==> src/rtl/fifo_wr_arbiter.sv <==
// fifo_wr_arbiter: round-robin burst arbiter feeding a FIFO write port.
module fifo_wr_arbiter #(
   parameter int DATA_WIDTH = 4,
   parameter int NUM_REQ    = 4,
   parameter int MAX_BURST  = 4
) (
   input  logic                          wr_clk,
   input  logic                          wr_rst_n,
   input  logic [NUM_REQ-1:0]            req_valid,
   input  logic [NUM_REQ*DATA_WIDTH-1:0] req_data,
   output logic [NUM_REQ-1:0]            req_ready,
   output logic [NUM_REQ-1:0]            gnt,
   input  logic                          fifo_full,
   input  logic                          fifo_afull,
   output logic                          fifo_wr_en,
   output logic [DATA_WIDTH-1:0]         fifo_wr_data
);
   localparam int LW = $clog2(NUM_REQ);
   localparam int CW = $clog2(MAX_BURST + 1);
   typedef enum logic {IDLE, BURST} state_t;
   state_t state;
   logic [LW-1:0] last_gnt, g, pick, idx;
   logic [CW-1:0] beats;
   logic accept, last_beat;
   always_comb begin
      g = '0;
      for (int i = 0; i < NUM_REQ; i++) if (gnt[i]) g = LW'(i);
   end
   // Scan from farthest to nearest so the nearest valid requester after last_gnt wins.
   always_comb begin
      pick = '0;
      idx  = '0;
      for (int k = NUM_REQ; k >= 1; k--) begin
         idx = LW'((int'(last_gnt) + k) % NUM_REQ);
         if (req_valid[idx]) pick = idx;
      end
   end
   assign accept    = state == BURST && req_valid[g] && !fifo_full && !(fifo_wr_en && fifo_afull);
   assign req_ready = accept ? gnt : '0;
   assign last_beat = beats == CW'(MAX_BURST - 1);
   always_ff @(posedge wr_clk or negedge wr_rst_n) begin
      if (!wr_rst_n) begin
         state        <= IDLE;
         gnt          <= '0;
         fifo_wr_en   <= 1'b0;
         fifo_wr_data <= '0;
         beats        <= '0;
         last_gnt     <= LW'(NUM_REQ - 1);
      end else begin
         fifo_wr_en <= accept;
         if (accept) fifo_wr_data <= req_data[int'(g)*DATA_WIDTH +: DATA_WIDTH];
         if (state == IDLE) begin
            if (|req_valid) begin
               gnt   <= NUM_REQ'(1) << pick;
               beats <= '0;
               state <= BURST;
            end
         end else begin
            if (accept) beats <= beats + 1'b1;
            if (!req_valid[g] || (accept && last_beat)) begin
               state    <= IDLE;
               gnt      <= '0;
               last_gnt <= g;
            end
         end
      end
   end
endmodule

==> config.mk <==
export PLATFORM = asap7
export DESIGN_NAME = fifo_wr_arbiter
export DESIGN_NICKNAME = d
export VERILOG_FILES = /design/src/rtl/fifo_wr_arbiter.sv
export SDC_FILE = /design/constraint.sdc
export NUM_CORES = 1
export LEC_CHECK = 0
export ABC_AREA = 1
export BUFFER_PORTS_ARGS = -buffer_cell BUFx2_ASAP7_75t_R
export CELL_PAD_IN_SITES_DETAIL_PLACEMENT = 1
export CELL_PAD_IN_SITES_GLOBAL_PLACEMENT = 1
export CORE_MARGIN = 2
export CORE_UTILIZATION = 42
export CORNER = WC
export DETAILED_ROUTE_END_ITERATION = 8
export GPL_TIMING_DRIVEN = 0
export PLACE_DENSITY = 0.91
export SLEW_MARGIN = 20
export SYNTH_ARGS = -nofsm -noshare
export SYNTH_HDL_FRONTEND = slang
export SYNTH_SLANG_ARGS = --single-unit
export TNS_END_PERCENT = 20
==> constraint.sdc <==
# times in ps, capacitances in fF
create_clock -name wr_clk -period 570 [get_ports wr_clk]
set_clock_uncertainty 20 [all_clocks]
set_input_delay 85.5 -clock wr_clk [delete_from_list [all_inputs] [get_ports wr_clk]]
set_output_delay 85.5 -clock wr_clk [all_outputs]
set_load 2 [all_outputs]
# After elaboration in Yosys (flattened, before gate mapping)
# Cells that the tools add are included.
[classes]
add_sub_neg = 5
eq_ne = 3
n_mux = 27
shift = 2
order_cmp = 5
n_reduce_logical = 14
[ops]
columns = ["cell", "n"]
rows = [
  ["$mux 4", 4],
  ["$shiftx 16x5->4", 1],
  ["$lt 2x3->1 const B", 5],
  ["$mux 2", 6],
  ["$bmux 1 s2", 5],
  ["$mux 1", 9],
  ["$mux 3", 3],
  ["$reduce_and 2->1", 3],
  ["$logic_and 1x1->1", 5],
  ["$add 2x1->2 const B", 2],
  ["$add 2x2->2 const B", 2],
  ["$ne 2x1->1 const B", 2],
  ["$reduce_or 4->1", 1],
  ["$shl 1x2->4 const A", 1],
  ["$add 3x1->3 const B", 1],
  ["$eq 3x2->1 const B", 1],
  ["$logic_not 1->1", 3],
  ["$reduce_bool 2->1", 1],
  ["$logic_or 1x1->1", 1],
]
[totals]
regBits = 15
out_inout_bits = 13

# Logic depth before layout (Yosys ltp)
# Gate-level depths: netlist of run 1.
[logic_depth]
word_depth = 12
mapped_depth = 10
mapped_depth_nobuf = 9

# Least setup slack after synthesis of run 1
# No wires, ideal clock.
[synth_timing]
path_type = "register -> output"
startpoint = "register gnt[3]"
endpoint = "output port req_ready[0]"
stages_incl_launch_ff = 10
t_required_ps = 464.5
arrival_time_ps = 346.2
path_buffers = 3
setup_slack_ps = 118.3
cell_sequence = "DFFASRHQNx1 > BUFx12f > INVx8 > AO21x1 > BUFx6f > OAI21x1 > NAND2x2 > NAND2x2 > BUFx12f > NOR2x1"
[synth_between]
elab_chain_cells = 7
[synth_lines]
columns = ["element", "line", "rtl"]
rows = [
  ["start: declaration", "12", "output logic [NUM_REQ-1:0] gnt,"],
  ["start signal: assignment", "54", "gnt <= NUM_REQ'(1) << pick;"],
  ["$mux 2", "27", "for (int i = 0; i < NUM_REQ; i++) if (gnt[i]) g = LW'(i);"],
  ["$bmux 1 s2", "38", "assign accept = state == BURST && req_valid[g] && !fifo_full && !(fifo_wr_en && fifo_afull);"],
  ["$mux 1 (implied by the code)", "38", ""],
  ["$logic_and 1x1->1 (3 in series)", "38", ""],
  ["$mux 4", "39", "assign req_ready = accept ? gnt : '0;"],
  ["end: declaration", "11", "output logic [NUM_REQ-1:0] req_ready,"],
]
# Every way passes these cells. The select of a mux whose other input is x is not followed.

# Worst setup path after layout of run 1
[layout_timing]
startpoint = "register gnt[3]"
endpoint = "output port req_ready[2]"
# Same word-level chain as after synthesis.

==> results of run 1 <==
kinds of logic (layout without fill, tap and decap cells):
| logic type | after synthesis | count (layout) | synth area share (%) |
|---|---|---|---|
| AOI/OAI and AO/OA | 57 | 57 | 32.33 |
| buffers and inverters | 33 | 87 | 12.57 |
| and+or+nand+nor | 55 | 55 | 25.29 |
| other | 1 | 15 | 0.2155 |
| xor gates and xnor gates | 2 | 2 | 1.580 |
| DFF | 15 | 15 | 28.02 |
metal layers:
| layer | global-route usage (%) | part of all wire, % |
|---|---|---|
| M2 | 8.696 | 32 |
| M3 | 9.867 | 51 |
| M4 | 2.046 | 7.4 |
| M5 | 2.647 | 8.7 |
| M6 | 0 | 0 |
| M7 | 0 | 0 |
repair_timing:
item	4_1_cts	5_1_grt
gates resized for setup	2	2
pin swaps	1	3
hold buffers	0	0
setup endpoints to repair	4	4
endpoints found under the hold margin	0	0
setup buffers	5	9
report_power, final:
part / internal [mW] / leakage (nW) / switching [mW]
Combinational: 0.0896 / 251 / 0.122
Sequential: 0.0378 / 32.4 / 0.00649
Clock: 0.00996 / 7.07 / 0.00836
Total: 0.137 / 290 / 0.137
how the worst min path moves through the flow:
stage | slack, ps | cells past startpoint | to
finish | 2 | 1 | fifo_wr_data[1]
CTS | 2 | 1 | fifo_wr_data[1]
global placement | 69 | 1 | beats[2]
floorplan | 23 | 0 | last_gnt[0]
detailed placement | 71 | 1 | beats[2]
global route | 2 | 1 | fifo_wr_data[1]
registers in the layout (all words and copies together), names as in the netlist:
| register | cells |
|---|---|
| state | 1 |
| fifo_wr_en | 1 |
| gnt | 4 |
| beats | 3 |
| last_gnt | 2 |
| fifo_wr_data | 4 |
through the flow:
step / util, % / instances / cell area [µm²] / setup TNS (ps) / worst slack, ps
detailed placement: 53.98 / 263 / 24.99 / 0 / 70.80
finish: 57.04 / 281 / 26.40 / 0 / 11.73
global placement: 53.98 / 263 / 24.99 / 0 / 74.34
floorplan: - / 177 / 20.91 / 0 / 118.3
global route: 57.04 / 281 / 26.40 / -3.984 / -3.547
CTS: 55.56 / 272 / 25.72 / 0 / 1.373
placed cells by master (no fill, tap or decap), types with 7 or more instances in the layout:
| cell | count |
|---|---|
| BUFx2 | 51 |
| INVx1 | 21 |
| AND2x2 | 10 |
| AOI21x1 | 9 |
| NOR2x1 | 20 |
| DFFASRHQNx1 | 15 |
| TIEHIx1 | 15 |
| AO21x1 | 7 |
| OAI21x1 | 27 |
| NAND2x1 | 18 |
critical path, cell delays in order, from the launching register on:
cell	delay, ps
DFFASRHQNx1	102
BUFx12	52
BUFx2	33
OA21x2	31
OAI21x1	32
NAND2x2	21
NAND2x2	28
BUFx12f	32
NOR2x1	15
BUFx3	37
cell usage after synthesis, drive strengths merged:
cell type  count  share of area (%)
AOI211         2                1.7
AND2          10                4.3
XNOR2          1               0.79
TIEHI          1               0.22
OR4            1               0.50
NOR2          21                9.3
NAND2         21                9.9
DFFASRHQN     15                 28
OA21           4                2.0
INV           27                7.1
XOR2           1               0.79
AOI21          9                5.2
OR3            1               0.43
NAND3          1               0.79
OAI21         27                 16
OAI22          4                2.9
AO21          11                5.0
BUF            6                5.5
layout make-up:
cell class | count | area, µm²
Sequential cell | 15 | 5.686
Buffer | 6 | 1.050
Fill cell | 367 | 19.89
Inverter | 27 | 1.443
Tap cell | 50 | 1.458
Tie cell | 15 | 0.6561
Multi-Input combinational cell | 114 | 12.01
Clock buffer | 4 | 0.4228
Timing Repair Buffer | 50 | 3.674
==> reports/results.tsv, run 1 <==
stage	metric	value	unit
clock_network	clock-pin slew on the worst setup and hold paths	45	ps
finish	Layout area overhead	30.10	%
synthesis	Seq cells post-synth	15	
timing	Final setup viols	0	
timing	FMAX	1791	MHz
critical_path	Reg2Reg Depth	11	
critical_path	worst setup path end	req_ready[2]	
die	core area	46.29	µm²
clock_network	Root Buffer	BUFx2	
clock_network	H-tree depth	1	
synthesis	Seq/Total Area, Yosys	28.02	%
placed_design	dpl hpwl	395	µm
critical_path	CP startpoint	gnt[3]	
finish	fraction of layout cells with a size suffix above 1	38.96	%
critical_path	Crit Path Category	flip-flop to primary output	
pwr	Tot Pwr	274.5	µW
die	Die W	10.95	µm
clock_network	TritonCTS clock tree	built	
pwr	maximum VDD drop	1.917	mV
die	initial core utilization	43.84	%
drt	First-pass DRT Iterations	3	
critical_path	crit end category	primary output	
status	status	finished, final reports clean	
global_routing	GRT overflow	0	
pwr	Pleak	290.5	nW
critical_path	RR Endpoint	last_gnt[1]	
die	Die H	10.95	µm
finish	Nets	256	
critical_path	CP Max Fanout	8	
critical_path	worst endpoint data arrival time	453	ps
global_routing	largest net degree at the start of global routing	16	
drt	final WL	484	µm
global_routing	Total GRT Usage	4.779	%
drt	DRC viols	0	
clock_network	worst-skew pair later-pin latency	66	ps
placed_design	port bufs	36	
drt	vias per cell	5.797	
critical_path	Reg2Reg Launch Point	gnt[3]	
drt	WL/cell	1.722	µm
global_routing	first-pass GRT wire length	746	µm
timing	Worst slew margin	64.38	%
drt	DRT iter0 DRCs	33	
timing	min Tclk post-route	558.3	ps
die	I/O Pins	37	
synthesis	Yosys cell types	28	
critical_path	r2r setup slk	77	ps
drt	wl on M2	156	µm
timing	worst-margin pin slew	114.0	ps
finish	antenna cells	0	
timing	fin crit share	97.94	%
synthesis	syn_area_per_cell	0.1245	µm²
clock_network	Max clock buf depth	2	
drt	WL M3	248	µm
flow_run	maxcap violations	0	
drt	via count	1629	
critical_path	Startpoint Class	flip-flop	
synthesis	Mapped Cells	163	
hold_path	worst min path class	input pin to async pin	
critical_path	Critical Path RT	465	ps
synthesis	yosys warns	1	
placed_design	RePlAce Congestion	0.5460	
drt	M4 wire len	36	µm
synthesis	cell area after synthesis	20.30	µm²
clock_network	Clock Sinks	15	
pwr	Power Density	10400	nW/µm²
global_routing	vias in the first global route	1580	
clock_network	clock buffer count from CTS	3	
timing	count of final hold-check violations	0	
timing	RSZ-0062 raised after global routing	true	
drt	ANT nets after route	0	
die	Row Count	25	
timing	worst hold margin	1.776	ps
timing	Slew Limit Fails	0	
die	die area	119.9	µm²
No activity file was read; power rests on OpenSTA's default activity.
==> run 2: changes to the inputs <==
Settings changed: ABC_AREA 1 to 0, CORE_UTILIZATION 42 to 36, PLACE_DENSITY 0.91 to 0.87.
Clock period 570 ps to 450 ps, I/O delays scaled along.
==> run 2 against run 1 <==
Worst hold slack better by 4.3 ps. The flow now finishes with violations (negative setup slack). Final cell count is 17% lower. Global-route usage is 0.55 points higher. Sequential share of layout area is 4.8 points higher. Synthesized area is 21% lower. Clock power is 29% higher. Utilization is 6.5 points lower. Worst setup slack worse by 82 ps. Combinational power is 23% lower. Sequential power is 40% higher. First-iteration DRC count is 12% lower. Non-clock buffer count is 7 lower.
==> reports/results.tsv, run 2 <==
stage	metric	value	unit	change
timing	min Tclk post-route	520.5	ps	
status	failing checks	negative setup slack		
timing	Slew Limit Fails	0		unchanged
critical_path	delay-heaviest family, CP	flip-flops		
synthesis	Yosys cell types	30		+7.1%
hold_path	worst min path class	input pin to async pin		
timing	Sum Neg Setup Slack	-287.7	ps	-287.7 ps
clock_network	Root Buffer	BUFx2		
critical_path	r2r setup slk	-8	ps	-85 ps
drt	ANT nets after route	0		unchanged
synthesis	largest area contributor in the netlist	DFFASRHQNx1		
die	initial core utilization	37.70	%	-6.1 points
timing	RSZ-0062 raised after global routing	true		
die	Die H	10.69	µm	-2.4%
critical_path	Critical Path RT	363	ps	-102 ps
drt	WL/cell	2.121	µm	+23%
synthesis	Synth area leaders	DFFASRHQNx1 (35%), AO21x1 (9.8%), AND3x1 (5.4%)		
clock_network	Max clock buf depth	2		unchanged
synthesis	post-synthesis xor/xnor area fraction	0	%	-1.6 points
die	Die W	10.69	µm	-2.4%
clock_network	H-tree depth	1		unchanged
critical_path	Startpoint Class	flip-flop		
die	die area	114.2	µm²	-4.8%
finish	antenna cells	0		unchanged
timing	Final WS setup	-70.46	ps	-82.19 ps
clock_network	TritonCTS clock tree	built		
global_routing	vias in the first global route	1507		-4.6%
placed_design	port bufs	36		unchanged
synthesis	largest family of logic cells by synthesized area	compound AO/OA/AOI/OAI gates		
finish	most common cell after layout, fill and taps aside	BUFx2		
timing	fin crit share	115.7	%	
timing	Final setup viols	7		+7
global_routing	largest net degree at the start of global routing	16		unchanged
clock_network	Clock Sinks	15		unchanged
critical_path	crit end category	primary output		
global_routing	GRT overflow	0		unchanged
pwr	Power Density	11570	nW/µm²	+11%
pwr	maximum VDD drop	2.821	mV	+47%
placed_design	Setup WS pre-CTS	-42.72	ps	-113.5 ps
drt	final WL	492	µm	+1.7%
synthesis	Seq/Total Area, Yosys	35.33	%	+7.3 points
clock_network	clock buffer count from CTS	3		unchanged
flow_run	maxcap violations	0		unchanged
drt	DRT iter0 DRCs	29		-12%
synthesis	Compound-Gate Fraction of Synth Area	38.04	%	+5.7 points
drt	vias per cell	6.453		+11%
pwr	Pleak	216.8	nW	-25%
die	Row Count	24		-4.0%
synthesis	Seq cells post-synth	15		unchanged
finish	Layout area overhead	34.06	%	
clock_network	worst-skew pair later-pin latency	66	ps	about the same
synthesis	Mapped Cells	124		-24%
placed_design	dpl hpwl	406.8	µm	+3.0%
finish	fraction of layout cells with a size suffix above 1	43.48	%	+4.5 points
status	status	complete, but fails checks		
drt	via count	1497		-8.1%
clock_network	clock-pin slew on the worst setup and hold paths	49	ps	+3 ps
synthesis	Adder-Cell Fraction of Synth Area	0	%	unchanged
global_routing	Total GRT Usage	5.325	%	+0.55 points
synthesis	top post-synthesis cells by count	AO21x1 (18), INVx1 (16), DFFASRHQNx1 (15)		
drt	DRC viols	0		unchanged
timing	count of final hold-check violations	0		unchanged
finish	fin util	50.55	%	-6.5 points
critical_path	CP max-delay cell	DFFASRHQNx1		
timing	Worst slew margin	64.40	%	about the same
critical_path	largest stage delay on the critical path	121	ps	+19 ps
placed_design	RePlAce Congestion	0.5031		-7.9%
synthesis	top cell type's share of synthesized area	35.33	%	+7.3 points
finish	top flop regs	fifo_wr_data x4, gnt x4, beats x3		
global_routing	first-pass GRT wire length	764	µm	+2.4%
finish	commonest non-fill, non-tap cells in the layout	BUFx2 (46), AO21x1 (18), INVx1 (16)		
critical_path	worst endpoint data arrival time	433	ps	-20 ps
critical_path	Reg2Reg Launch Point	gnt[1]		
drt	First-pass DRT Iterations	2		-1
critical_path	worst path cell trace	AND2x2 -> AO21x1 -> AO222x2 -> BUFx12f -> AND3x1 -> BUFx3		
synthesis	cell area after synthesis	16.10	µm²	-21%
timing	worst hold margin	6.124	ps	+4.348 ps
timing	worst-margin pin slew	113.9	ps	-0.06885 ps
synthesis	count leader, synth	AO21x1		
finish	Fillers	316		-14%
critical_path	RR Endpoint	last_gnt[1]		
synthesis	Synth async-reset ratio	100.0	%	unchanged
synthesis	syn_area_per_cell	0.1298	µm²	+4.3%
synthesis	Synth Flop Type	DFFASRHQNx1		
critical_path	Reg2Reg Depth	6		-5
die	core area	42.69	µm²	-7.8%
critical_path	Crit Path Category	flip-flop to primary output		
critical_path	Buf/Inv on CP	2		-2
die	I/O Pins	37		unchanged
synthesis	yosys warns	1		unchanged
timing	FMAX	1921	MHz	
critical_path	CP Max Fanout	6		-2
finish	Nets	209		-18%
synthesis	simple-gate share of the synthesized area	15.58	%	-9.7 points
run 2: cell count changes in the layout (fill, tap and decap cells not counted), moves of 6 or more:
cell     delta
OAI21x1    -24
NOR2x1     -19
AO22x1      +6
NAND2x1    -15
AO21x1     +11
AND3x1     +10
run 2: cells by family after synthesis:
| group | after synthesis |
|---|---|
| DFF | 15 |
| other | 1 |
| and+or+nand+nor | 27 |
| buffers and inverters | 27 |
| AOI/OAI and AO/OA | 54 |
run 2: worst max-delay path by stage:
stage,cells after the start,slack [ps],to,start
after CTS,7,-82,req_ready[1],gnt[1]
after global placement,7,-38,req_ready[0],gnt[1]
after detailed placement,7,-43,req_ready[3],gnt[1]
final,6,-70,req_ready[1],gnt[1]
after floorplan,6,6,req_ready[0],gnt[1]
after global routing,6,-82,req_ready[1],gnt[1]
run 2: power breakdown:
group	internal (mW)	switching, mW	leakage [nW]
Sequential	0.0496	0.0121	33.8
Clock	0.0126	0.0110	7.07
Combinational	0.0817	0.0822	176
run 2: worst register-to-register path: stages, from the launching register on:
cell and delay, ps:
DFFASRHQNx1 121, AND2x2 48, AO21x1 37, AO222x2 74, BUFx2 51, OA211x2 57
AOI21x1 22
run 2: layer usage:
layer | global-route usage, % | vias up | wire, µm
M1 | - | 547 | -
M2 | 9.059 | 810 | 145
M3 | 12.39 | 109 | 273
M4 | 1.719 | 31 | 39
M5 | 2.433 | 0 | 33
M6 | 0 | 0 | 0
M7 | 0 | - | 0
run 2: final cells by class:
class	instances	area (µm²)	share of cell area [%]
Buffer	6	0.6415	2.973
Clock buffer	4	0.4228	1.959
Inverter	20	0.9477	4.392
Multi-Input combinational cell	81	8.631	40.00
Sequential cell	15	5.686	26.35
Tap cell	48	1.400	6.486
Tie cell	15	0.6561	3.041
Timing Repair Buffer	43	3.193	14.80
run 2: per-stage QoR:
stage,cells,cell area [µm²],total power [mW]
2_1_floorplan,138,16.71,0.1907
3_3_place_gp,222,20.73,0.2185
3_5_place_dp,222,20.73,0.2240
4_1_cts,233,21.72,0.2549
5_1_grt,232,21.58,0.2600
6_report,232,21.58,0.2496
run 2: repair_timing:
action / 4_1_cts / 5_1_grt
hold buffers: 1 / 0
endpoints found under the hold margin: 13 / 0
cloned: 0 / 0
setup buffers: 6 / 0
resized for setup: 4 / 0
setup endpoints to repair: 7 / 14
pin swaps: 4 / 1
==> run 3: changes to the inputs <==
Settings changed: BUFFER_PORTS_ARGS -buffer_cell BUFx2_ASAP7_75t_R to default, CORE_UTILIZATION 36 to 50, DONT_BUFFER_PORTS from default to 1, PLACE_DENSITY 0.87 to 0.94.
Clock period 450 ps to 660 ps, I/O delays scaled along.
==> run 3 against run 2 <==
The run now ends clean. Highest routed layer unchanged. Register-to-register slack better by 210 ps. Via count down 14%. Non-clock buffer count down 41.
==> reports/results.tsv, run 3 (synthesized netlist as in run 2, its figures left out) <==
stage	metric	value	unit	change
status	status	finished, final reports clean		
drt	M4 wire len	45	µm	+15%
critical_path	Crit Path Category	flip-flop to primary output		
critical_path	crit end category	primary output		
timing	Worst slew margin	66.50	%	+2.1 points
drt	vias per cell	7.066		+9.5%
drt	WL/cell	2.284	µm	+7.7%
global_routing	largest net degree at the start of global routing	16		unchanged
critical_path	CP Max Fanout	10		+4
critical_path	r2r setup slk	201	ps	+209 ps
timing	worst hold margin	15.05	ps	+8.927 ps
clock_network	Clock Sinks	15		unchanged
finish	Nets	168		-20%
critical_path	Critical Path RT	541	ps	+179 ps
placed_design	port bufs	0		-100%
finish	top flop regs	fifo_wr_data x4, gnt x4, beats x3		
critical_path	Reg2Reg Launch Point	gnt[1]		
die	core area	30.33	µm²	-29%
flow_run	maxcap violations	0		unchanged
clock_network	Max clock buf depth	2		unchanged
finish	Layout area overhead	14.13	%	
drt	DRT iter0 DRCs	30		+3.4%
finish	final non-filler cell total	183		-21%
die	die area	93.57	µm²	-18%
timing	Sum Neg Setup Slack	0	ps	+287.7 ps
clock_network	clock-pin slew on the worst setup and hold paths	45	ps	-3 ps
timing	fin crit share	87.33	%	
placed_design	placed insts	178		-20%
clock_network	Root Buffer	BUFx2		
finish	final instance area	18.37	µm²	-15%
pwr	Power Density	8578	nW/µm²	-26%
placed_design	dpl hpwl	347.6	µm	-15%
global_routing	GRT overflow	0		unchanged
die	Die H	9.673	µm	-9.5%
clock_network	worst-skew pair later-pin latency	66	ps	about the same
timing	RSZ-0062 raised after global routing	false		
global_routing	first-pass GRT wire length	629	µm	-18%
placed_design	Setup WS pre-CTS	165.9	ps	+208.6 ps
placed_design	RePlAce Congestion	0.5166		+2.7%
timing	Final setup viols	0		-7
finish	fin util	60.58	%	+10 points
timing	Final WS setup	83.62	ps	+154.1 ps
pwr	Tot Pwr	157.6	µW	-37%
timing	count of final hold-check violations	0		unchanged
global_routing	vias in the first global route	1279		-15%
finish	most common cell after layout, fill and taps aside	AO21x1		
clock_network	post-CTS sizing	0		-4
finish	Fillers	231		-27%
timing	Slew Limit Fails	0		unchanged
die	Row Count	20		-17%
clock_network	TritonCTS clock tree	built		
timing	min Tclk post-route	576.4	ps	
drt	WL M3	207	µm	-24%
die	I/O Pins	37		unchanged
die	initial core utilization	53.08	%	+15 points
global_routing	Total GRT Usage	5.415	%	+0.090 points
pwr	Pleak	166.2	nW	-23%
finish	Multi-input gate area	8.631	µm²	unchanged
drt	DRC viols	0		unchanged
clock_network	clock buffer count from CTS	3		unchanged
critical_path	largest stage delay on the critical path	135	ps	+14 ps
finish	commonest non-fill, non-tap cells in the layout	AO21x1 (18), INVx1 (16), DFFASRHQNx1 (15), TIEHIx1 (15), AND3x1 (10)		
critical_path	Reg2Reg Depth	7		+1
pwr	maximum VDD drop	5.563	mV	+97%
critical_path	Buf/Inv on CP	2		unchanged
die	Die W	9.673	µm	-9.5%
drt	wl on M2	116	µm	-20%
hold_path	worst min path class	input pin to async pin		
drt	First-pass DRT Iterations	2		unchanged
critical_path	Startpoint Class	flip-flop		
drt	ANT nets after route	0		unchanged
timing	worst-margin pin slew	107.2	ps	-6.727 ps
critical_path	worst endpoint data arrival time	457	ps	+24 ps
critical_path	delay-heaviest family, CP	flip-flops		
timing	FMAX	1735	MHz	
drt	via count	1293		-14%
clock_network	H-tree depth	1		unchanged
critical_path	CP max-delay cell	DFFASRHQNx1		
finish	antenna cells	0		unchanged
critical_path	RR Endpoint	beats[2]		
finish	Reg area	5.686	µm²	unchanged
finish	fraction of layout cells with a size suffix above 1	27.27	%	-16 points
critical_path	worst path cell trace	AND2x2 -> AO21x1 -> AO222x2 -> BUFx6f -> BUFx12f -> AND3x1		
drt	final WL	418	µm	-15%
placed_design	Placed Area	17.88	µm²	-14%
[run 3: changes by cell type in the layout (fill, tap and decap cells not counted)]
| cell | delta |
|---|---|
| BUFx2 | -38 |
| BUFx6f | +1 |
| BUFx3 | -4 |
[run 3: metal layers]
metal  GRT usage (%)  vias up  part of all wire (%)
M1                 -      465                     -
M2             9.163      693                    28
M3             11.73      101                    50
M4             2.309       34                    11
M5             3.149        0                    11
M6                 0        0                     0
M7                 0        -                     0
[run 3: power by group]
part | switching, mW | internal (mW) | total (mW)
Sequential | 0.00838 | 0.0339 | 0.0423
Combinational | 0.0516 | 0.0480 | 0.0997
Clock | 0.00697 | 0.00859 | 0.0156
Total | 0.0669 | 0.0905 | 0.158
[run 3: layout make-up]
cell class              instances  share of cell area [%]
plain buffers                   7                   4.286
clock buffers                   4                   2.302
inverters                      20                   5.159
multi-input cells              81                   46.98
flip-flops and latches         15                   30.95
well taps                      40                   6.349
tie cells                      15                   3.571
repair buffers                  1                  0.3968
[run 3: worst register-to-register path, delay by kind of cell (launching register included)]
family | cells | stage delay (ps)
DFF | 1 | 135
and+or+nand+nor | 1 | 53
buffers and inverters | 2 | 67
AOI/OAI and AO/OA | 4 | 163
[run 3: worst max-delay path by stage]
| stage | from | to | cells after the start |
|---|---|---|---|
| after detailed placement | gnt[1] | req_ready[0] | 6 |
| after global routing | gnt[1] | req_ready[3] | 6 |
| after CTS | gnt[1] | req_ready[3] | 6 |
| after floorplan | gnt[1] | req_ready[0] | 6 |
| final | gnt[1] | req_ready[2] | 6 |
| after global placement | gnt[1] | req_ready[0] | 6 |
[run 3: repair_timing]
item,in CTS,in global routing
hold buffers,1,0
endpoints found under the hold margin,15,0
setup buffers,0,0
